This design was run with a modified .lib file in place of the original IHP SG13G2 PDK's. Gate delays, capacitances and power were changed (see the excerpt below), so these are not the results of the original IHP SG13G2. The PDK's .lef, .gds and wire RC files are unchanged.

`src/rtl/vdma_frame_addr_gen_if.sv`:
```
// Burst address channel between the VDMA frame address generator and the AXI address driver.
// The generator is the master; the address-channel driver is the slave.
interface vdma_frame_addr_gen_if #(
  parameter int unsigned ASIZE = 29
) ();
  logic             addr_valid;
  logic             addr_ready;
  logic [ASIZE-1:0] addr;
  logic             addr_tail;
  logic             addr_last;

  modport master (
    output addr_valid,
    output addr,
    output addr_tail,
    output addr_last,
    input  addr_ready
  );

  modport slave (
    input  addr_valid,
    input  addr,
    input  addr_tail,
    input  addr_last,
    output addr_ready
  );
endinterface

```
`src/rtl/vdma_frame_addr_gen.sv`:
```
// Per-frame burst address generator: rotates through FRAMES base buffers and walks each frame
// as lines of full bursts plus an optional tail burst, one address per valid/ready handshake.
module vdma_frame_addr_gen #(
  parameter int unsigned ASIZE          = 29,
  parameter int unsigned LSIZE          = 16,
  parameter int unsigned BSIZE          = 12,
  parameter int unsigned FRAMES         = 3,
  parameter int unsigned FISIZE         = 2,
  parameter int unsigned BURST_MAP_ADDR = 12800
) (
  input  logic                  clock,
  input  logic                  rst_n,
  input  logic                  base_load_i,
  input  logic [FISIZE-1:0]     base_index_i,
  input  logic [ASIZE-1:0]      base_addr_i,
  input  logic [ASIZE-1:0]      line_stride_i,
  input  logic [BSIZE-1:0]      bursts_per_line_i,
  input  logic [LSIZE-1:0]      lines_per_frame_i,
  input  logic                  tail_en_i,
  input  logic                  start_i,
  vdma_frame_addr_gen_if.master addr_if,
  output logic [FISIZE-1:0]     frame_index_o,
  output logic                  busy_o,
  output logic                  frame_done_o
);

  typedef enum logic [1:0] {StIdle, StIssue, StDone} state_e;

  state_e state_q, state_d;

  logic [ASIZE-1:0]  base_q [FRAMES];
  logic [FISIZE-1:0] frame_idx_q, frame_idx_d;

  // Configuration latched at start
  logic [ASIZE-1:0]  stride_q, stride_d;
  logic [BSIZE-1:0]  bursts_q, bursts_d;
  logic [LSIZE-1:0]  lines_q, lines_d;
  logic              tail_q, tail_d;

  // Walk state
  logic [ASIZE-1:0]  line_base_q, line_base_d;
  logic [ASIZE-1:0]  burst_addr_q, burst_addr_d;
  logic [BSIZE-1:0]  burst_cnt_q, burst_cnt_d;
  logic [LSIZE-1:0]  line_cnt_q, line_cnt_d;
  logic              cur_tail_q, cur_tail_d;

  logic              hs;
  logic              full_last;
  logic              line_last;
  logic              line_end;
  logic              frame_last;
  logic [BSIZE-1:0]  bursts_norm;
  logic [LSIZE-1:0]  lines_norm;
  logic [ASIZE-1:0]  next_line_base;

  assign hs = (state_q == StIssue) && addr_if.addr_ready;

  // Last full burst of the line (never true while the tail is presented)
  assign full_last  = !cur_tail_q &&
                      (((BSIZE+1)'(burst_cnt_q) + (BSIZE+1)'(1)) == (BSIZE+1)'(bursts_q));
  assign line_last  = ((LSIZE+1)'(line_cnt_q) + (LSIZE+1)'(1)) == (LSIZE+1)'(lines_q);
  assign line_end   = cur_tail_q || (full_last && !tail_q);
  assign frame_last = line_end && line_last;

  assign lines_norm  = (lines_per_frame_i == '0) ? LSIZE'(1) : lines_per_frame_i;
  assign bursts_norm = ((bursts_per_line_i == '0) && !tail_en_i) ? BSIZE'(1) : bursts_per_line_i;

  assign next_line_base = line_base_q + stride_q;

  // Base registers are writable in any state; an active frame keeps its latched copy.
  always_ff @(posedge clock or negedge rst_n) begin
    if (!rst_n) begin
      for (int unsigned i = 0; i < FRAMES; i++) begin
        base_q[i] <= '0;
      end
    end else if (base_load_i) begin
      for (int unsigned i = 0; i < FRAMES; i++) begin
        if (base_index_i == FISIZE'(i)) begin
          base_q[i] <= base_addr_i;
        end
      end
    end
  end

  always_ff @(posedge clock or negedge rst_n) begin
    if (!rst_n) begin
      state_q <= StIdle;
    end else begin
      state_q <= state_d;
    end
  end

  always_comb begin
    state_d = state_q;
    unique case (state_q)
      StIdle:  if (start_i) state_d = StIssue;
      StIssue: if (hs && frame_last) state_d = StDone;
      StDone:  state_d = StIdle;
      default: state_d = StIdle;
    endcase
  end

  always_comb begin
    addr_if.addr_valid = (state_q == StIssue);
    addr_if.addr       = burst_addr_q;
    addr_if.addr_tail  = (state_q == StIssue) && cur_tail_q;
    addr_if.addr_last  = (state_q == StIssue) && frame_last;
    busy_o             = (state_q == StIssue);
    frame_done_o       = (state_q == StDone);
    frame_index_o      = frame_idx_q;
  end

  always_comb begin
    stride_d     = stride_q;
    bursts_d     = bursts_q;
    lines_d      = lines_q;
    tail_d       = tail_q;
    line_base_d  = line_base_q;
    burst_addr_d = burst_addr_q;
    burst_cnt_d  = burst_cnt_q;
    line_cnt_d   = line_cnt_q;
    cur_tail_d   = cur_tail_q;
    frame_idx_d  = frame_idx_q;

    if ((state_q == StIdle) && start_i) begin
      stride_d     = line_stride_i;
      bursts_d     = bursts_norm;
      lines_d      = lines_norm;
      tail_d       = tail_en_i;
      line_base_d  = base_q[frame_idx_q];
      burst_addr_d = base_q[frame_idx_q];
      burst_cnt_d  = '0;
      line_cnt_d   = '0;
      cur_tail_d   = (bursts_per_line_i == '0) && tail_en_i;
    end else if (hs && !frame_last) begin
      if (line_end) begin
        line_base_d  = next_line_base;
        burst_addr_d = next_line_base;
        burst_cnt_d  = '0;
        line_cnt_d   = line_cnt_q + LSIZE'(1);
        cur_tail_d   = (bursts_q == '0);
      end else begin
        // The tail address falls out of the same accumulator after the last full burst.
        burst_addr_d = burst_addr_q + ASIZE'(BURST_MAP_ADDR);
        if (full_last) begin
          cur_tail_d = 1'b1;
        end else begin
          burst_cnt_d = burst_cnt_q + BSIZE'(1);
        end
      end
    end

    if (state_q == StDone) begin
      frame_idx_d = (frame_idx_q == FISIZE'(FRAMES - 1)) ? '0 : frame_idx_q + FISIZE'(1);
    end
  end

  always_ff @(posedge clock or negedge rst_n) begin
    if (!rst_n) begin
      stride_q     <= '0;
      bursts_q     <= '0;
      lines_q      <= '0;
      tail_q       <= 1'b0;
      line_base_q  <= '0;
      burst_addr_q <= '0;
      burst_cnt_q  <= '0;
      line_cnt_q   <= '0;
      cur_tail_q   <= 1'b0;
      frame_idx_q  <= '0;
    end else begin
      stride_q     <= stride_d;
      bursts_q     <= bursts_d;
      lines_q      <= lines_d;
      tail_q       <= tail_d;
      line_base_q  <= line_base_d;
      burst_addr_q <= burst_addr_d;
      burst_cnt_q  <= burst_cnt_d;
      line_cnt_q   <= line_cnt_d;
      cur_tail_q   <= cur_tail_d;
      frame_idx_q  <= frame_idx_d;
    end
  end

endmodule

```
`src/flat_wrapper.sv`:
```
// flat-port wrapper written by rule: the top's interface ports become plain ports
module vdma_frame_addr_gen_flat 
#(
  parameter int unsigned ASIZE          = 29,
  parameter int unsigned LSIZE          = 16,
  parameter int unsigned BSIZE          = 12,
  parameter int unsigned FRAMES         = 3,
  parameter int unsigned FISIZE         = 2,
  parameter int unsigned BURST_MAP_ADDR = 12800
)
  (clock, rst_n, base_load_i, base_index_i, base_addr_i, line_stride_i, bursts_per_line_i, lines_per_frame_i, tail_en_i, start_i, frame_index_o, busy_o, frame_done_o, addr_if_addr_valid, addr_if_addr, addr_if_addr_tail, addr_if_addr_last, addr_if_addr_ready);
  vdma_frame_addr_gen_if #(.ASIZE(ASIZE)) addr_if_i ();
  input  logic clock;
  input  logic rst_n;
  input  logic base_load_i;
  input  logic [FISIZE-1:0] base_index_i;
  input  logic [ASIZE-1:0] base_addr_i;
  input  logic [ASIZE-1:0] line_stride_i;
  input  logic [BSIZE-1:0] bursts_per_line_i;
  input  logic [LSIZE-1:0] lines_per_frame_i;
  input  logic tail_en_i;
  input  logic start_i;
  output logic [FISIZE-1:0] frame_index_o;
  output logic busy_o;
  output logic frame_done_o;
  output wire logic [$bits(addr_if_i.addr_valid)-1:0] addr_if_addr_valid;
  output wire logic [$bits(addr_if_i.addr)-1:0] addr_if_addr;
  output wire logic [$bits(addr_if_i.addr_tail)-1:0] addr_if_addr_tail;
  output wire logic [$bits(addr_if_i.addr_last)-1:0] addr_if_addr_last;
  input wire logic [$bits(addr_if_i.addr_ready)-1:0] addr_if_addr_ready;
  assign addr_if_addr_valid = addr_if_i.addr_valid;
  assign addr_if_addr = addr_if_i.addr;
  assign addr_if_addr_tail = addr_if_i.addr_tail;
  assign addr_if_addr_last = addr_if_i.addr_last;
  assign addr_if_i.addr_ready = addr_if_addr_ready;
  vdma_frame_addr_gen #(.ASIZE(ASIZE), .LSIZE(LSIZE), .BSIZE(BSIZE), .FRAMES(FRAMES), .FISIZE(FISIZE), .BURST_MAP_ADDR(BURST_MAP_ADDR)) u_core (.clock(clock), .rst_n(rst_n), .base_load_i(base_load_i), .base_index_i(base_index_i), .base_addr_i(base_addr_i), .line_stride_i(line_stride_i), .bursts_per_line_i(bursts_per_line_i), .lines_per_frame_i(lines_per_frame_i), .tail_en_i(tail_en_i), .start_i(start_i), .addr_if(addr_if_i), .frame_index_o(frame_index_o), .busy_o(busy_o), .frame_done_o(frame_done_o));
endmodule
```
`config.mk`:
```
export PLATFORM = ihp-sg13g2
export DESIGN_NAME = vdma_frame_addr_gen_flat
export DESIGN_NICKNAME = d
export VERILOG_FILES = /design/src/rtl/vdma_frame_addr_gen_if.sv /design/src/rtl/vdma_frame_addr_gen.sv /design/src/flat_wrapper.sv
export SDC_FILE = /design/constraint.sdc
export NUM_CORES = 1
export LEC_CHECK = 0
export BUFFER_PORTS_ARGS = -buffer_cell sg13g2_buf_2
export CORE_ASPECT_RATIO = 0.9
export CORE_MARGIN = 35
export CORE_UTILIZATION = 35
export CTS_BUF_LIST = sg13g2_buf_2
export CTS_CLUSTER_DIAMETER = 80
export DETAILED_ROUTE_END_ITERATION = 10
export LIB_FILES = /design/modified/sg13g2_stdcell_typ_1p20V_25C.lib
export MAX_ROUTING_LAYER = Metal4
export PLACE_DENSITY_LB_ADDON = 0.25
export SYNTH_ARGS = -nofsm -noshare
export SYNTH_HDL_FRONTEND = slang
export SYNTH_SLANG_ARGS = --single-unit
```
`constraint.sdc`:
```
create_clock -name clock -period 7.8 [get_ports clock]
set_clock_uncertainty 0.05 [all_clocks]
set_input_delay 1.56 -clock clock [delete_from_list [all_inputs] [get_ports clock]]
set_output_delay 1.56 -clock clock [all_outputs]
set_load 0.05 [all_outputs]
```
`ihp-sg13g2_excerpts/config.mk`:
```
# Some lines of ihp-sg13g2/config.mk
# A value set with ?= is a default, which the design's own settings replace.
export DONT_USE_CELLS += \
sg13g2_lgcp_1 \
sg13g2_sighold \
sg13g2_slgcp_1 \
sg13g2_dfrbp_2
export CORE_MARGIN ?= 17.5
export PLACE_DENSITY ?= 0.65
export MIN_ROUTING_LAYER    ?= Metal2
export MAX_ROUTING_LAYER    ?= Metal5
```
`ihp-sg13g2_excerpts/tech.lef`:
```
# Some lines of ihp-sg13g2/lef/sg13g2_tech.lef
LAYER Metal1
  TYPE ROUTING ;
  DIRECTION HORIZONTAL ;
  PITCH 0.42 ;
  WIDTH 0.16 ;
END Metal1
LAYER Metal2
  TYPE ROUTING ;
  DIRECTION VERTICAL ;
  PITCH 0.48 ;
  WIDTH 0.20 ;
END Metal2
LAYER Metal3
  TYPE ROUTING ;
  DIRECTION HORIZONTAL ;
  PITCH 0.42 ;
  WIDTH 0.20 ;
END Metal3
LAYER Metal4
  TYPE ROUTING ;
  DIRECTION VERTICAL ;
  PITCH 0.48 ;
  WIDTH 0.20 ;
END Metal4
LAYER Metal5
  TYPE ROUTING ;
  DIRECTION HORIZONTAL ;
  PITCH 0.42 ;
  WIDTH 0.20 ;
END Metal5
# Some lines of ihp-sg13g2/lef/sg13g2_stdcell.lef
SITE CoreSite
  CLASS CORE ;
  SIZE 0.48 BY 3.78 ;
END CoreSite
```
`ihp-sg13g2_excerpts/setRC.tcl`:
```
# Some lines of ihp-sg13g2/setRC.tcl
# Resistance in kohm and capacitance in pF, per um of wire. Final timing uses extracted values instead.
set_layer_rc -layer Metal2 -resistance 2.53519E-03 -capacitance 1.69121E-04
set_layer_rc -layer Metal3 -resistance 1.54329E-03 -capacitance 1.82832E-04
set_layer_rc -layer Metal4 -resistance 6.31424E-04 -capacitance 1.66454E-04
set_layer_rc -layer Metal5 -resistance 6.84051E-04 -capacitance 8.57431E-05
set_wire_rc -signal -resistance 2.07259E-03 -capacitance 1.73072E-04
set_wire_rc -clock -resistance 2.48603E-03 -capacitance 1.44812E-04
```
`ihp-sg13g2_excerpts/modified/cells.lib`:
```
/* Modified .lib (not the original IHP SG13G2 values) */
/* An excerpt, not the whole library; the values are the modified ones that the flow read. It holds,
   for a selection of cell families, the type with the most total area after synthesis of run 1.
   Some cells of the worst setup path after synthesis of run 1 are included. Delay tables are given
   for some arcs of that path, cut to the rows and columns near its slews and loads. Of an arc's
   conditions, only those that set its delay on the path are kept. Further tables are examples, with
   their first few index points only. Other cells, attributes and tables are omitted. */
/* /design/modified/sg13g2_stdcell_typ_1p20V_25C.lib (modified) */
library (sg13g2_stdcell_typ_1p20V_25C) {
  delay_model : table_lookup;
  capacitive_load_unit (1,pf);
  leakage_power_unit : "1pW";
  time_unit : "1ns";
  voltage_unit : "1V";
  input_threshold_pct_fall : 50;
  input_threshold_pct_rise : 50;
  nom_voltage : 1.2;
  output_threshold_pct_fall : 50;
  output_threshold_pct_rise : 50;
  slew_lower_threshold_pct_fall : 20;
  slew_lower_threshold_pct_rise : 20;
  slew_upper_threshold_pct_fall : 80;
  slew_upper_threshold_pct_rise : 80;
  power_lut_template (POWER_7x7ds1) {
    variable_1 : input_transition_time;
    variable_2 : total_output_net_capacitance;
  }
  lu_table_template (TIMING_DELAY_7x7ds1) {
    variable_1 : input_net_transition;
    variable_2 : total_output_net_capacitance;
  }
  power_lut_template (passive_POWER_7x1ds1) {
    variable_1 : input_transition_time;
  }
  cell (sg13g2_a21oi_1) {
    area : 9.072;
    cell_leakage_power : 203.769;
    pin (Y) {
      direction : "output";
      function : "!((A1*A2)+B1)";
    }
    pin (A1) {
      direction : "input";
      capacitance : 0.00235086;
    }
    pin (A2) {
      direction : "input";
      capacitance : 0.0023786;
    }
    pin (B1) {
      direction : "input";
      capacitance : 0.00224507;
    }
  }
  cell (sg13g2_a221oi_1) {
    area : 14.5152;
    pin (Y) {
      direction : "output";
      function : "!((A1*A2)+(B1*B2)+C1)";
      timing () {
        related_pin : "A2";
        timing_sense : negative_unate;
        timing_type : combinational;
        when : "(A1 * B1 * !B2 * !C1)";
        cell_rise (TIMING_DELAY_7x7ds1) {
          index_1 ("0.0186, 0.0966");
          index_2 ("0.001, 0.0234");
          values ( \
            "0.131669, 0.35329", \
            "0.165266, 0.388281" \
          );
        }
      }
    }
    pin (A1) {
      direction : "input";
      capacitance : 0.00231391;
    }
    pin (A2) {
      direction : "input";
      capacitance : 0.00234193;
    }
    pin (B1) {
      direction : "input";
      capacitance : 0.00228113;
    }
    pin (B2) {
      direction : "input";
      capacitance : 0.00235606;
    }
    pin (C1) {
      direction : "input";
      capacitance : 0.0022276;
    }
  }
  cell (sg13g2_and2_1) {
    area : 9.072;
    cell_leakage_power : 172.013;
    pin (X) {
      direction : "output";
      function : "(A*B)";
    }
    pin (A) {
      direction : "input";
      capacitance : 0.00244086;
    }
    pin (B) {
      direction : "input";
      capacitance : 0.00243468;
    }
  }
  cell (sg13g2_and3_1) {
    area : 12.7008;
    pin (X) {
      direction : "output";
      function : "(A*B*C)";
      timing () {
        related_pin : "A";
        timing_sense : positive_unate;
        timing_type : combinational;
        cell_rise (TIMING_DELAY_7x7ds1) {
          index_1 ("0.0186, 0.0966");
          index_2 ("0.001, 0.0234");
          values ( \
            "0.106981, 0.196955", \
            "0.144823, 0.235403" \
          );
        }
      }
    }
    pin (A) {
      direction : "input";
      capacitance : 0.00243429;
    }
    pin (B) {
      direction : "input";
      capacitance : 0.00241383;
    }
    pin (C) {
      direction : "input";
      capacitance : 0.00242158;
    }
  }
  cell (sg13g2_and4_1) {
    area : 14.5152;
    pin (X) {
      direction : "output";
      function : "(A*B*C*D)";
      timing () {
        related_pin : "C";
        timing_sense : positive_unate;
        timing_type : combinational;
        cell_rise (TIMING_DELAY_7x7ds1) {
          index_1 ("0.0186, 0.0966");
          index_2 ("0.001, 0.0234, 0.039");
          values ( \
            "0.161456, 0.260481, 0.314174", \
            "0.195142, 0.294512, 0.348584" \
          );
        }
      }
    }
    pin (A) {
      direction : "input";
      capacitance : 0.00227498;
    }
    pin (B) {
      direction : "input";
      capacitance : 0.00239596;
    }
    pin (C) {
      direction : "input";
      capacitance : 0.00239154;
    }
    pin (D) {
      direction : "input";
      capacitance : 0.00239918;
    }
  }
  cell (sg13g2_buf_1) {
    area : 7.2576;
    cell_leakage_power : 227.253;
    pin (X) {
      direction : "output";
      function : "A";
    }
    pin (A) {
      direction : "input";
      capacitance : 0.00178808;
    }
  }
  cell (sg13g2_buf_8) {
    area : 23.5872;
    pin (X) {
      direction : "output";
      function : "A";
      timing () {
        related_pin : "A";
        timing_sense : positive_unate;
        timing_type : combinational;
        cell_rise (TIMING_DELAY_7x7ds1) {
          index_1 ("0.0186, 0.0966");
          index_2 ("0.001, 0.1872, 0.312");
          values ( \
            "0.0843643, 0.194354, 0.260593", \
            "0.141455, 0.253219, 0.319234" \
          );
        }
      }
    }
    pin (A) {
      direction : "input";
      capacitance : 0.00676697;
    }
  }
  cell (sg13g2_dfrbpq_1) {
    area : 48.9888;
    cell_leakage_power : 872.982;
    pin (Q) {
      direction : "output";
      function : "IQ";
      timing () {
        related_pin : "CLK";
        timing_sense : non_unate;
        timing_type : rising_edge;
        cell_rise (TIMING_DELAY_7x7ds1) {
          index_1 ("0.0186, 0.0966");
          index_2 ("0.001, 0.0234");
          values ( \
            "0.14537, 0.206047", \
            "0.180311, 0.241523" \
          );
        }
      }
    }
    pin (CLK) {
      direction : "input";
      capacitance : 0.00229883;
      internal_power () {
        rise_power (passive_POWER_7x1ds1) {
          index_1 ("0.0186, 0.0966, 0.174");
          values ( \
            "0.0184482, 0.017803, 0.0178471" \
          );
        }
      }
    }
    pin (D) {
      direction : "input";
      capacitance : 0.00117828;
    }
    pin (RESET_B) {
      direction : "input";
      capacitance : 0.00422193;
    }
    ff (IQ,IQN) {
      clear : "RESET_B'";
      clocked_on : "CLK";
      next_state : "D";
    }
  }
  cell (sg13g2_inv_1) {
    area : 5.4432;
    cell_leakage_power : 97.655;
    pin (Y) {
      direction : "output";
      function : "!(A)";
      timing () {
        related_pin : "A";
        timing_sense : negative_unate;
        timing_type : combinational;
        cell_rise (TIMING_DELAY_7x7ds1) {
          index_1 ("0.0186, 0.0966");
          index_2 ("0.001, 0.0234, 0.039");
          values ( \
            "0.01748, 0.0721624, 0.108916", \
            "0.0338584, 0.108272, 0.146491" \
          );
        }
      }
    }
    pin (A) {
      direction : "input";
      capacitance : 0.00298215;
    }
  }
  cell (sg13g2_mux2_1) {
    area : 18.144;
    cell_leakage_power : 421.24;
    pin (X) {
      direction : "output";
      function : "(!S*A0)+(S*A1)";
      timing () {
        related_pin : "A0";
        timing_sense : positive_unate;
        timing_type : combinational;
        cell_rise (TIMING_DELAY_7x7ds1) {
          index_1 ("0.0186, 0.0966");
          index_2 ("0.001, 0.0234, 0.039");
          values ( \
            "0.117421, 0.222382, 0.288357", \
            "0.170204, 0.27566, 0.341778" \
          );
        }
      }
      internal_power () {
        related_pin : "S";
        rise_power (POWER_7x7ds1) {
          index_1 ("0.0186, 0.0966, 0.174");
          index_2 ("0.001, 0.0234, 0.039");
          values ( \
            "0.00925831, 0.00964652, 0.00967457", \
            "0.00916514, 0.00953366, 0.00959323", \
            "0.00913331, 0.00942962, 0.00949246" \
          );
        }
      }
    }
    pin (A0) {
      direction : "input";
      capacitance : 0.00255811;
    }
    pin (A1) {
      direction : "input";
      capacitance : 0.00265384;
    }
    pin (S) {
      direction : "input";
      capacitance : 0.00464629;
    }
  }
  cell (sg13g2_nand2_1) {
    area : 7.2576;
    cell_leakage_power : 131.618;
    pin (Y) {
      direction : "output";
      function : "!(A*B)";
      timing () {
        related_pin : "B";
        timing_sense : negative_unate;
        timing_type : combinational;
        cell_rise (TIMING_DELAY_7x7ds1) {
          index_1 ("0.0186, 0.0966");
          index_2 ("0.001, 0.0234");
          values ( \
            "0.035482, 0.120918", \
            "0.069997, 0.178854" \
          );
        }
      }
    }
    pin (A) {
      direction : "input";
      capacitance : 0.00268391;
    }
    pin (B) {
      direction : "input";
      capacitance : 0.00276965;
    }
  }
  cell (sg13g2_nor2_1) {
    area : 7.2576;
    cell_leakage_power : 215.601;
    pin (Y) {
      direction : "output";
      function : "!(A+B)";
      timing () {
        related_pin : "A";
        timing_sense : negative_unate;
        timing_type : combinational;
        cell_rise (TIMING_DELAY_7x7ds1) {
          index_1 ("0.0186, 0.0966, 0.174");
          index_2 ("0.001, 0.0234, 0.039");
          values ( \
            "0.0398505, 0.164271, 0.249561", \
            "0.0623301, 0.193838, 0.279415", \
            "0.0745446, 0.219636, 0.306305" \
          );
        }
      }
    }
    pin (A) {
      direction : "input";
      capacitance : 0.00285824;
    }
    pin (B) {
      direction : "input";
      capacitance : 0.00274392;
    }
  }
  cell (sg13g2_o21ai_1) {
    area : 9.072;
    cell_leakage_power : 244.415;
    pin (Y) {
      direction : "output";
      function : "!((A1+A2)*B1)";
      timing () {
        related_pin : "B1";
        timing_sense : negative_unate;
        timing_type : combinational;
        when : "(!A1 * A2)";
        cell_fall (TIMING_DELAY_7x7ds1) {
          index_1 ("0.0186, 0.0966");
          index_2 ("0.001, 0.0234");
          values ( \
            "0.0363337, 0.149251", \
            "0.0610693, 0.196237" \
          );
        }
      }
      internal_power () {
        related_pin : "B1";
        rise_power (POWER_7x7ds1) {
          index_1 ("0.0186, 0.0966");
          index_2 ("0.001, 0.0234, 0.039");
          values ( \
            "0.0024166, 0.00314943, 0.00313855", \
            "0.00219775, 0.00281263, 0.00286824" \
          );
        }
      }
    }
    pin (A1) {
      direction : "input";
      capacitance : 0.00323669;
    }
    pin (A2) {
      direction : "input";
      capacitance : 0.00320698;
    }
    pin (B1) {
      direction : "input";
      capacitance : 0.00308124;
    }
  }
  cell (sg13g2_or2_1) {
    area : 9.072;
    cell_leakage_power : 255.067;
    pin (X) {
      direction : "output";
      function : "(A+B)";
      timing () {
        related_pin : "A";
        timing_sense : positive_unate;
        timing_type : combinational;
        cell_rise (TIMING_DELAY_7x7ds1) {
          index_1 ("0.0186, 0.0966");
          index_2 ("0.001, 0.0234");
          values ( \
            "0.0653854, 0.141916", \
            "0.108495, 0.185632" \
          );
        }
      }
    }
    pin (A) {
      direction : "input";
      capacitance : 0.00219719;
    }
    pin (B) {
      direction : "input";
      capacitance : 0.00204444;
    }
  }
  cell (sg13g2_xnor2_1) {
    area : 14.5152;
    cell_leakage_power : 315.523;
    pin (Y) {
      direction : "output";
      function : "!(A^B)";
      timing () {
        related_pin : "A";
        timing_sense : non_unate;
        timing_type : combinational;
        cell_rise (TIMING_DELAY_7x7ds1) {
          index_1 ("0.0186, 0.0966");
          index_2 ("0.001, 0.0234");
          values ( \
            "0.0766985, 0.262845", \
            "0.115532, 0.308202" \
          );
        }
      }
    }
    pin (A) {
      direction : "input";
      capacitance : 0.00505961;
    }
    pin (B) {
      direction : "input";
      capacitance : 0.00457948;
    }
  }
}
```
Results with the modified .lib:
-- Word level (Yosys, flattened, before mapping)
Index checks and enable logic that the tools add are counted.
Widths: inputs -> output; s select.
- register bits: 236
- output and inout port bits: 36
- logic and storage cells: 90
- add/sub/neg operators: 7
- $lt $le $gt $ge: 1
- equal/unequal tests: 10
- muxes and demuxes: 26
- bitwise logic cells: 1
- reduce and logical (&&, ||, !) cells: 31
- operators with widths (cell ; number):
    $mux 29 ; 8
    $mux 16 ; 4
    $mux 12 ; 5
    $bmux 29 s2 ; 1
    $add 29x14->29 const B ; 1
    $add 29x29->29 ; 1
    $logic_not 12->1 ; 2
    $add 16x1->17 const B ; 1
    $eq 17x16->1 ; 1
    $add 16x1->16 const B ; 1
    $logic_not 16->1 ; 1
    $reduce_and 2->1 ; 7
    $add 12x1->13 const B ; 1
    $eq 13x12->1 ; 1
    $add 12x1->12 const B ; 1
    $logic_and 1x1->1 ; 11
    $eq 2x2->1 const B ; 3
    $mux 2 ; 3
    $eq 2x1->1 const B ; 2
    $logic_not 1->1 ; 4
    $logic_not 2->1 ; 2
    $mux 1 ; 4
    $pmux 2 s2 ; 1
    $reduce_bool 2->1 ; 2
    8 further kinds ; 8

-- Depth between registers and ports, before layout
Gate-level depths: netlist of run 1.
- depth after elaboration: 10
- gate-level depth with buffers: 17

-- Worst setup path after synthesis of run 1
No wires, ideal clock.
- path kind: register to output
- start point: reg u_core.burst_cnt_q[2]
- end point: out addr_if_addr_last
- arrival: 1.774 ns
- data required time: 6.190 ns
- path slack: 4.416 ns
- stages on the path, launching flop included: 12
- buffers on the path: 4
- path through: dfrbpq_1 > buf_8 > and4_1 > buf_8 > and3_1 > buf_8 > o21ai_1 > a221oi_1 > nand3_1 > buf_4 > nand2_1 > and3_1
- cells in the longest elaborated chain, start to end: 7
- RTL lines (element ; line ; RTL):
    from (decl) ; vdma_frame_addr_gen.sv:43 ; logic [BSIZE-1:0] burst_cnt_q, burst_cnt_d;
    from (signal assigned) ; vdma_frame_addr_gen.sv:177 ; burst_cnt_q <= burst_cnt_d;
    $add 12x1->13 ; vdma_frame_addr_gen.sv:60 ; (((BSIZE+1)'(burst_cnt_q) + (BSIZE+1)'(1)) == (BSIZE+1)'(bursts_q));
    $eq 13x12->1 ; vdma_frame_addr_gen.sv:60 ;
    $logic_and 1x1->1 ; vdma_frame_addr_gen.sv:59 ; assign full_last = !cur_tail_q &&
    $logic_and 1x1->1 ; vdma_frame_addr_gen.sv:62 ; assign line_end = cur_tail_q || (full_last && !tail_q);
    $logic_or 1x1->1 ; vdma_frame_addr_gen.sv:62 ;
    $logic_and 1x1->1 ; vdma_frame_addr_gen.sv:63 ; assign frame_last = line_end && line_last;
    $logic_and 1x1->1 ; vdma_frame_addr_gen.sv:107 ; addr_if.addr_last = (state_q == StIssue) && frame_last;
    to (decl) ; flat_wrapper.sv:29 ; output wire logic [$bits(addr_if_i.addr_last)-1:0] addr_if_addr_last;
Every way passes these cells.

-- Final worst setup path of run 1
- start point: reg u_core.burst_cnt_q[0]
- end point: out addr_if_addr_last
The elaborated chain is that of the path after synthesis.

-- Use of the excerpt's cells after synthesis of run 1
- instances and area (library cell ; number ; total area (um^2)):
    dfrbpq_1 ; 236 ; 11561.4
    mux2_1 ; 169 ; 3066.3
    o21ai_1 ; 119 ; 1079.6
    xnor2_1 ; 70 ; 1016.1
    nor2_1 ; 112 ; 812.9
    buf_1 ; 98 ; 711.2
    a21oi_1 ; 71 ; 644.1
    nand2_1 ; 85 ; 616.9
    buf_8 ; 23 ; 542.5
    a221oi_1 ; 29 ; 420.9
    inv_1 ; 54 ; 293.9
    and2_1 ; 29 ; 263.1
    and3_1 ; 14 ; 177.8
    or2_1 ; 16 ; 145.2
    and4_1 ; 7 ; 101.6
    other types (20) ; 330 ; 3578.3
    all cells ; 1462 ; 25031.8

-- Worst setup path after synthesis of run 1, arc by arc
No wires, ideal clock.
- path kind: register to output
- launch clock arrival: 0.0000 ns
- arcs (library cell ; arc ; edge in and out ; input slew (ns) ; fanout ; output load (pF) ; arc delay (ns)):
    dfrbpq_1 ; CLK -> Q ; rise -> rise ; 0.0000 ; 1 ; 0.0069 ; 0.1529
    buf_8 ; A -> X ; rise -> rise ; 0.0369 ; 7 ; 0.0250 ; 0.1120
    and4_1 ; C -> X ; rise -> rise ; 0.0404 ; 1 ; 0.0069 ; 0.1969
    buf_8 ; A -> X ; rise -> rise ; 0.0640 ; 10 ; 0.0283 ; 0.1338
    and3_1 ; A -> X ; rise -> rise ; 0.0446 ; 1 ; 0.0069 ; 0.1433
    buf_8 ; A -> X ; rise -> rise ; 0.0562 ; 4 ; 0.0118 ; 0.1183
    o21ai_1 ; B1 -> Y ; rise -> fall ; 0.0322 ; 1 ; 0.0023 ; 0.0474
    a221oi_1 ; A2 -> Y ; fall -> rise ; 0.0488 ; 2 ; 0.0054 ; 0.1879
    nand3_1 ; C -> Y ; rise -> fall ; 0.1520 ; 1 ; 0.0028 ; 0.1433
    buf_4 ; A -> X ; fall -> fall ; 0.0853 ; 5 ; 0.0162 ; 0.1587
    nand2_1 ; B -> Y ; fall -> rise ; 0.0447 ; 2 ; 0.0049 ; 0.0634
    and3_1 ; C -> X ; rise -> rise ; 0.0514 ; 1 ; 0.0500 ; 0.3159
- arrival: 1.7738 ns
- data required time: 6.1900 ns
- path slack: 4.4162 ns

Results with the modified .lib:
==> flow_summary.yaml, run 1 <==
outcome:
  run_status: "finished clean"
grt:
  grt_first_pass_wirelength_mm: 81.28
  grt_use_total: 0.08466
  grt_max_degree: 9
  grt_pass1_vias: 11400
  grt_overflow_total: 0
  antenna_found_initial: 1
critical_path:
  reg2reg_slack_ns: 3.98
  crit_buf_inv: 3
  slowest_delay_ns: 0.38
  end_kind: "primary output"
  crit_slowest_cell: "nand3_1"
  cp.arrival_ns: 3.23
  critPathMaxFanout: 7
  reg2reg_depth: 15
  critical_path_required_ns: 6.19
  startpoint_type: "flop"
  path_class: "reg -> out"
  r2r_end: "u_core.addr_if.addr[6]"
  worstPathCellList: "buf_1, and4_1, buf_1, and3_1, o21ai_1, a221oi_1, nand3_1, nand2_1, and3_1, buf_2"
  reg2reg_from: "u_core.burst_cnt_q[0]"
  cp_top_family: "simple AND/OR/NAND/NOR gates"
die:
  die_h_um: 323.7
  chipWidth_um: 351.9
  io_pins: 130
  tap_cells: 0
  num_rows: 66
  initial_core_util: 0.3561
  design.core.area_sq_um: 70290
  dieArea_sq_um: 113900
drt:
  drc: 0
  drtIter0Drc: 504
  ant_nets: 0
  via_per_inst: 6.734
  via_count: 10840
  wl_per_cell_um: 33.83
  drt_first_pass_iters: 5
  drt-total-wl_mm: 54.47
synthesis:
  synth_top_area_frac: 0.4619
  syn-instance-count: 1462
  ys_warn_count: 1
  synthMuxAreaShare: 0.1225
  synth_fp_nets: 1556
  seq_area_frac_synth: 0.4619
  netlist_area_sq_um: 25030
  synth_ff_type: "dfrbpq_1"
  synthTopCellsByArea: "dfrbpq_1, mux2_1, o21ai_1"
  ys_seq_elements: 236
  synth_comb_area_leader: "simple AND/OR/NAND/NOR gates"
  synth_cell_types: 35
  synthXorXnorAreaFrac: 0.05277
  yosysTopAreaCell: "dfrbpq_1"
  synth_area_per_cell_sq_um: 17.12
  yosys.area_share.simple: 0.1661
  synth_compound_area_frac: 0.1224
sta:
  rsz0062_at_grt: "false"
  hold_viol: 0
  drv_fanout: 0
  fmax_mhz: 206.5
  setup_viol: 0
  finalSetupTns_ns: 0
  finalWorstPathRequiredPeriod_ns: 4.843
  finalMaxSlewViolations: 0
  finalCritPeriodShare: 0.6209
  fin_ws_ns: 2.957
  slew_headroom: 0.7862
  worstMarginPinSlew_ns: 0.5360
cts:
  postCtsSetupRepairBufs: 0
  insertion_delay_ns: 0.71
  cts_num_sinks: 236
  cts_hold_buf: 0
  cts_tree: "built"
  cts_buffers: 40
  htreeDepth: 3
  post_cts_resized: 0
  clk_pin_slew_ns: 0.14
  root_buffer: "buf_2"
  clock_path_buffers: 3
pwr:
  total_power_w: 0.005411
  internal-power_w: 0.004236
  p_seq_frac: 0.671
  ir_worst_vdd_v: 0.002841
  power.switching_w: 0.001169
  switching_share: 0.2161
  power_frac_comb: 0.257
  clkPwrFrac: 0.071
  leakagePower_nw: 5440
  powerDensity_nw_per_um2: 208.4
min_path:
  hp-class: "reg -> reg"
  min_to: "u_core.addr_if.addr[7]"
  holdPathStages: 2
  min_from: "u_core.addr_if.addr[7]"
layout:
  stdcell_area_sq_um: 25970
  num-nets-final: 1699
  drive_above_1_share: 0.1156
  area_growth_syn_to_layout_pct: 3.726
  fillers: 4481
  post-route-util: 0.3694
place:
  gp_congestion: 0.6355
  post-place-ws_ns: 3.770
  placed_area_sq_um: 25540
  io_buffers: 129
  dp_hpwl_mm: 43.86
run:
  maxCapViolations: 0
## area by class of cell
type                       count  area [sq um]  share of cell area
inverter                      54         293.9             0.01132
clock inverter                 3         25.40           0.0009783
multi-input combinational   1019         11610              0.4472
sequential                   236         11560              0.4453
antenna                        1         5.443           0.0002096
timing repair buffer         254          2077             0.08001
clock buffer                  43         390.1             0.01502
## flip-flops by register name (all words and copies together) (netlist names)
| signal | flops |
|---|---|
| u_core.base_q | 87 |
| u_core.addr_if.addr | 29 |
| u_core.line_base_q | 29 |
| u_core.stride_q | 29 |
| u_core.line_cnt_q | 16 |
| u_core.lines_q | 16 |
| u_core.burst_cnt_q | 12 |
| u_core.bursts_q | 12 |
| u_core.frame_index_o | 2 |
| u_core.state_q | 2 |
| u_core.cur_tail_q | 1 |
| u_core.tail_q | 1 |
## Yosys cell counts, types with 4 or more instances
cell type  count
and2_1        29
buf_2         28
buf_8         23
o21ai_1      119
nor2b_1       16
nor2_1       112
and4_1         7
inv_1         54
nand4_1       19
a221oi_1      29
or2_1         16
buf_1         98
nand3b_1      12
a21oi_1       71
dfrbpq_1     236
xor2_1        21
nor3_1        50
nand2b_1      17
or4_1          6
or3_1          5
xnor2_1       70
a21o_1        36
nand2_1       85
and3_1        14
a22oi_1       40
buf_4          4
mux2_1       169
nor4_1        25
nand3_1       40
## logic make-up after synthesis
family / Yosys count
buf+inv: 207
compound gates: 297
mux: 169
xor+xnor: 91
flops: 236
simple gates: 462
## power groups by stage
stage          logic (W)  clock network (W)  registers (W)
3_5_place_dp     0.00140                  0        0.00371
6_report         0.00139           0.000385        0.00363
4_1_cts          0.00140           0.000392        0.00363
2_1_floorplan    0.00110                  0        0.00368
3_3_place_gp     0.00138                  0        0.00371
5_1_grt          0.00152           0.000436        0.00367
## routing by layer
metal   up-vias  wire [um]  track usage
Metal2     5079      28660       0.1489
Metal3      200      24370      0.09983
Metal1     5562          -            -
Metal4        0       1434     0.001342
Metal5        -          0            -
## through the flow
step           hold slack, ns  cells
2_1_floorplan          0.2127   1462
3_3_place_gp           0.2135   1563
3_5_place_dp           0.2244   1563
4_1_cts                0.2492   1609
5_1_grt                0.2680   1610
6_report               0.2522   1610
## layout by cell type (no fill, tap or decap), types with 2 or more instances in the layout
cell      count
and3_1       14
inv_2         2
nor3_1       50
a21oi_2       2
a22oi_1      40
nand2_2       2
o21ai_1     119
xnor2_1      70
or4_1         6
inv_1        54
dfrbpq_1    236
nand2b_1     17
nor4_1       25
nand3b_1     12
a221oi_1     29
and4_1        7
nand3_1      40
or2_1        16
nor4_2        3
xor2_1       21
nor3_2        2
nand4_1      19
buf_1       125
a21o_1       36
nor2_1      112
and2_1       29
nor2b_1      16
nand2_1      85
buf_2       172
a21oi_1      71
mux2_1      169
or3_1         5
## worst max path at each step
stage	start	endpoint	depth (start not counted)
after floorplan	u_core.burst_cnt_q[2]	addr_if_addr_last	11
after global placement	base_load_i	u_core.base_q[80]	8
after detailed placement	u_core.burst_cnt_q[1]	addr_if_addr_last	10
after CTS	u_core.burst_cnt_q[0]	addr_if_addr_last	10
after global routing	u_core.burst_cnt_q[0]	addr_if_addr_last	10
final	u_core.burst_cnt_q[0]	addr_if_addr_last	10
## worst min-delay path: stages, from the launching register on
cell	delay, ns
dfrbpq_1	0.21
inv_1	0.03
a21oi_1	0.05
Note: power is estimated with default switching activity, not from simulation.
==> run 2: changes to the inputs <==
Settings changed: ABC_AREA from default to 1.
Clock period 7.8 ns to 4.35 ns, I/O delays scaled along.
Results with the modified .lib:
==> run 2 against run 1 <==
Design area is 3.7% lower. Core utilization is 1.9 points higher. Die area is 6.2% lower. Sequential power is 41% higher. Setup slack worse by 2.7 ns. First-iteration DRC count is 28% lower. Synthesized cell count is 5.6% higher. Largest cell class is now registers.
==> flow_summary.yaml, run 2 <==
outcome:
  run_status: "finished clean"
layout:
  fillers: 4163
  layout_common_cells: "nor2_1, a21oi_1, dfrbpq_1"
  area_growth_syn_to_layout_pct: 8.363
  top_register: "u_core.base_q"
  drive_above_1_share: 0.1303
  largest_reg_flops: 87
  num-nets-final: 1894
  multi_input_area_sq_um: 9335
  final_common_cell: "nor2_1"
  final_cells: 1805
  final-seq-area_sq_um: 11570
die:
  chipWidth_um: 340.7
  tap_cells: 0
  die_h_um: 313.6
  io_pins: 130
  dieArea_sq_um: 106900
  initial_core_util: 0.3587
  design.core.area_sq_um: 64360
  num_rows: 63
cts:
  insertion_delay_ns: 0.70
  clock_path_buffers: 3
  root_buffer: "buf_2"
  clk_pin_slew_ns: 0.12
  cts_buffers: 40
  cts_tree: "built"
  cts_num_sinks: 236
  htreeDepth: 3
drt:
  wl_metal4_um: 507
  drtIter0Drc: 361
  drt-metal2-wl_mm: 25.16
  drc: 0
  drt_first_pass_iters: 5
  wl_per_cell_um: 27.61
  via_count: 10630
  ant_nets: 0
  drt-total-wl_mm: 49.84
  routed.top_layer: "Metal4"
  route.metal3.wl_mm: 24.17
  via_per_inst: 5.887
synthesis:
  synth_top_area_frac: 0.5009
  yosysMostFrequentCell: "nor2_1"
  synth_fp_nets: 1638
  synthTopCellsByArea: "dfrbpq_1, nor2_1, a21oi_1"
  synth_cell_types: 33
  netlist_area_sq_um: 23080
  seq_area_frac_synth: 0.5009
  ys_top_cells_by_count: "nor2_1, a21oi_1, dfrbpq_1"
  syn-instance-count: 1544
  synth_area_per_cell_sq_um: 14.95
  synth_ff_type: "dfrbpq_1"
  ys_warn_count: 1
  ys_seq_elements: 236
  yosysTopAreaCell: "dfrbpq_1"
sta:
  rsz0062_at_grt: "true"
  drv_fanout: 0
  slew_headroom: 0.8352
  worstMarginPinSlew_ns: 0.4131
  hold_viol: 0
  finalWorstPathRequiredPeriod_ns: 4.068
  finalSetupTns_ns: 0
  finalCritPeriodShare: 0.9352
  fmax_mhz: 245.8
  setup_viol: 0
  hold_ws_ns: 0.2465
  finalMaxSlewViolations: 0
pwr:
  leakagePower_nw: 4830
  total_power_w: 0.006300
  ir_worst_vdd_v: 0.01152
  powerDensity_nw_per_um2: 251.9
place:
  io_buffers: 129
  dp.cells: 1739
  dp_hpwl_mm: 40.42
  gp_congestion: 0.6556
critical_path:
  slowest_delay_ns: 0.22
  reg2reg_depth: 23
  r2r_end: "u_core.addr_if.addr[21]"
  reg2reg_slack_ns: 0.78
  reg2reg_from: "u_core.burst_cnt_q[0]"
  path_common_cell: "nand2_2"
  path_class: "reg -> out"
  startpoint_type: "flop"
  critical_path_required_ns: 3.43
  end_kind: "primary output"
  critPathMaxFanout: 4
  crit_slowest_cell: "dfrbpq_2"
  cp.arrival_ns: 3.15
min_path:
  holdPathStages: 2
  min_to: "u_core.base_q[7]"
  min_from: "u_core.base_q[7]"
  hp-class: "reg -> reg"
grt:
  grt_use_total: 0.08206
  grt_pass1_vias: 11330
  grt_overflow_total: 0
  antenna_found_initial: 1
  grt_max_degree: 9
  grt_first_pass_wirelength_mm: 75.72
run:
  maxCapViolations: 0
## run 2: power breakdown
part	switching, W	internal [W]
combinational	0.000267	0.000226
clock	0.000445	0.000233
sequential	0.0000741	0.00505
## run 2: logic make-up after synthesis
group,synth area share
and+or+nand+nor,0.2076
DFF,0.5009
muxes,0.02594
buffers and inverters,0.09606
xor gates and xnor gates,0.03459
AOI/OAI and AO/OA,0.1349
## run 2: per-layer routing
| layer | GRT usage | up-vias |
|---|---|---|
| Metal1 | - | 5691 |
| Metal2 | 0.1340 | 4835 |
| Metal3 | 0.1062 | 100 |
| Metal4 | 0 | 0 |
| Metal5 | - | - |
## run 2: worst max path at each step
stage | start | end | slack, ns | depth (start not counted)
detailed placement | u_core.burst_cnt_q[0] | u_core.addr_if.addr[21] | 0.80 | 23
floorplan | u_core.line_cnt_q[0] | addr_if_addr_last | 0.81 | 27
global placement | u_core.line_cnt_q[0] | u_core.addr_if.addr[21] | 0.94 | 32
global route | u_core.line_cnt_q[1] | addr_if_addr_last | -0.05 | 27
finish | u_core.line_cnt_q[1] | addr_if_addr_last | 0.28 | 27
CTS | u_core.line_cnt_q[0] | addr_if_addr_last | 0.07 | 27
## run 2: through the flow
| stage | util | setup slack (ns) | cell area [sq um] |
|---|---|---|---|
| after floorplan | - | 0.8061 | 23080 |
| after global placement | 0.3791 | 0.9449 | 24400 |
| after detailed placement | 0.3791 | 0.8035 | 24400 |
| after CTS | 0.3856 | 0.06774 | 24820 |
| after global routing | 0.3887 | -0.04604 | 25010 |
| final | 0.3887 | 0.2818 | 25010 |
## run 2: layout make-up
class | instances | area share
Antenna cell | 1 | 0.0002176
Clock buffer | 43 | 0.01560
Clock inverter | 3 | 0.001016
Inverter | 245 | 0.05520
Multi-Input combinational cell | 993 | 0.3732
Sequential cell | 236 | 0.4624
Timing Repair Buffer | 284 | 0.09234
## run 2: worst max-delay path: cells and delay by family (launching register included)
kind                      cells  cell delay (ns)
and+or+nand+nor              17             1.59
buffers and inverters         9             0.47
DFF                           1             0.22
xor gates and xnor gates      1             0.16
## run 2: what timing repair did
action / in CTS / in global routing
setup buffers: 0 / 19
gates resized for setup: 0 / 12
hold buffers: 0 / 0
setup endpoints to repair: 0 / 1
==> run 3: changes to the inputs <==
Settings changed: ABC_AREA 1 to default.
Results with the modified .lib:
==> run 3 against run 2 <==
Die area rose by 6.6%. Sequential power rose by 27%. Sequential cell count did not move. Total power rose by 54%. Critical endpoint unchanged. Maximum frequency rose by 1.6%. Design area rose by 4.2%. Core utilization fell by 1.8 points.
==> flow_summary.yaml, run 3 (synthesis results as in run 1) <==
min_path:
  holdPathStages: 2
  hp-class: "reg -> reg"
drt:
  via_per_inst: 6.708
  route.metal3.wl_mm: 24.95
  via_count: 10870
  wl_metal4_mm: 1.216
  ant_nets: 0
  drt_first_pass_iters: 4
  wl_per_cell_um: 34.03
  drt-total-wl_mm: 55.17
  drt-metal2-wl_mm: 29.00
  drtIter0Drc: 558
  drc: 0
die:
  initial_core_util: 0.3561
  chipWidth_um: 351.9
  num_rows: 66
  dieArea_sq_um: 113900
  io_pins: 130
  tap_cells: 0
  die_h_um: 323.7
  design.core.area_sq_um: 70290
layout:
  final_common_cell: "dfrbpq_1"
  drive_above_1_share: 0.1198
  area_growth_syn_to_layout_pct: 4.102
  top_register: "u_core.base_q"
  num-nets-final: 1708
  post-route-util: 0.3707
  layout_common_cells: "dfrbpq_1, buf_2, mux2_1"
  largest_reg_flops: 87
  final_cells: 1621
  stdcell_area_sq_um: 26060
critical_path:
  critical_path_required_ns: 3.43
  critPathMaxFanout: 7
  cp.arrival_ns: 3.08
  path_common_cell: "and3_1"
  slowest_delay_ns: 0.39
  crit_slowest_cell: "nand3_1"
  end_kind: "primary output"
  reg2reg_depth: 13
  worstPathCellList: "and4_1, buf_1, and3_1, o21ai_1, a221oi_1, nand3_1, nand2_1, and3_1, buf_2"
  path_class: "reg -> out"
  startpoint_type: "flop"
sta:
  finalWorstPathRequiredPeriod_ns: 4.004
  finalSetupTns_ns: 0
  hold_viol: 0
  finalCritPeriodShare: 0.9206
  fmax_mhz: 249.7
  finalMaxSlewViolations: 0
  rsz0062_at_grt: "false"
  slew_headroom: 0.7378
  setup_viol: 0
  drv_fanout: 0
  worstMarginPinSlew_ns: 0.6575
pwr:
  leakagePower_nw: 5440
  powerDensity_nw_per_um2: 372.4
  ir_worst_vdd_v: 0.004400
grt:
  grt_overflow_total: 0
  grt_pass1_vias: 11460
  grt_use_total: 0.08589
  grt_max_degree: 9
  antenna_found_initial: 1
  grt_first_pass_wirelength_mm: 82.02
cts:
  cts_buffers: 40
  cts_hold_buf: 0
  root_buffer: "buf_2"
  htreeDepth: 3
  insertion_delay_ns: 0.71
  clock_path_buffers: 3
  clk_pin_slew_ns: 0.12
  cts_tree: "built"
  postCtsSetupRepairBufs: 0
  cts_num_sinks: 236
  post_cts_resized: 0
place:
  io_buffers: 129
  dp_hpwl_mm: 44.24
  gp_congestion: 0.6324
  dp.cells: 1572
  placed_area_sq_um: 25620
outcome:
  run_status: "finished clean"
run:
  maxCapViolations: 0
-- run 3: final timing paths --
kind | startpoint | end | slack [ns]
min | u_core.addr_if.addr[7] | u_core.addr_if.addr[7] | 0.25
min reg2reg | u_core.addr_if.addr[7] | u_core.addr_if.addr[7] | 0.25
min in group asynchronous | rst_n | u_core.stride_q[8] | 0.45
max reg2reg | u_core.burst_cnt_q[2] | u_core.burst_cnt_q[4] | 0.78
max in group asynchronous | rst_n | u_core.base_q[50] | 2.31
max | u_core.burst_cnt_q[2] | addr_if_addr_last | 0.35
-- run 3: power breakdown --
group | switching (W) | internal (W)
logic | 0.00125 | 0.00125
clock network | 0.000451 | 0.000243
registers | 0.000396 | 0.00611
-- run 3: critical path: cells and delay by family, from the launching register on --
family | cells | cell delay, ns
and+or+nand+nor | 5 | 1.30
buffers and inverters | 2 | 0.50
AOI/OAI and AO/OA | 2 | 0.32
DFF | 1 | 0.27
-- run 3: area by class of cell --
cell class,instances,area (sq um)
Fill cell,4461,44230
Multi-Input combinational cell,1019,11610
Sequential cell,236,11560
Timing Repair Buffer,263,2154
Clock buffer,45,408.2
Inverter,54,293.9
Clock inverter,3,25.40
Antenna cell,1,5.443
-- run 3: through the flow --
step	total power (W)	hold slack, ns	worst slack [ns]
2_1_floorplan	0.008566	0.2127	1.656
3_3_place_gp	0.009122	0.2204	0.9776
3_5_place_dp	0.009154	0.2202	0.8810
4_1_cts	0.009733	0.2539	0.3475
5_1_grt	0.01010	0.2187	0.04551
6_report	0.009706	0.2496	0.3455
-- run 3: layer usage --
metal	GRT usage	vias to the layer above	share of wire
Metal1	-	5568	-
Metal2	0.1512	5114	0.53
Metal3	0.1018	192	0.45
Metal4	0.0005965	0	0.022
Metal5	-	-	0
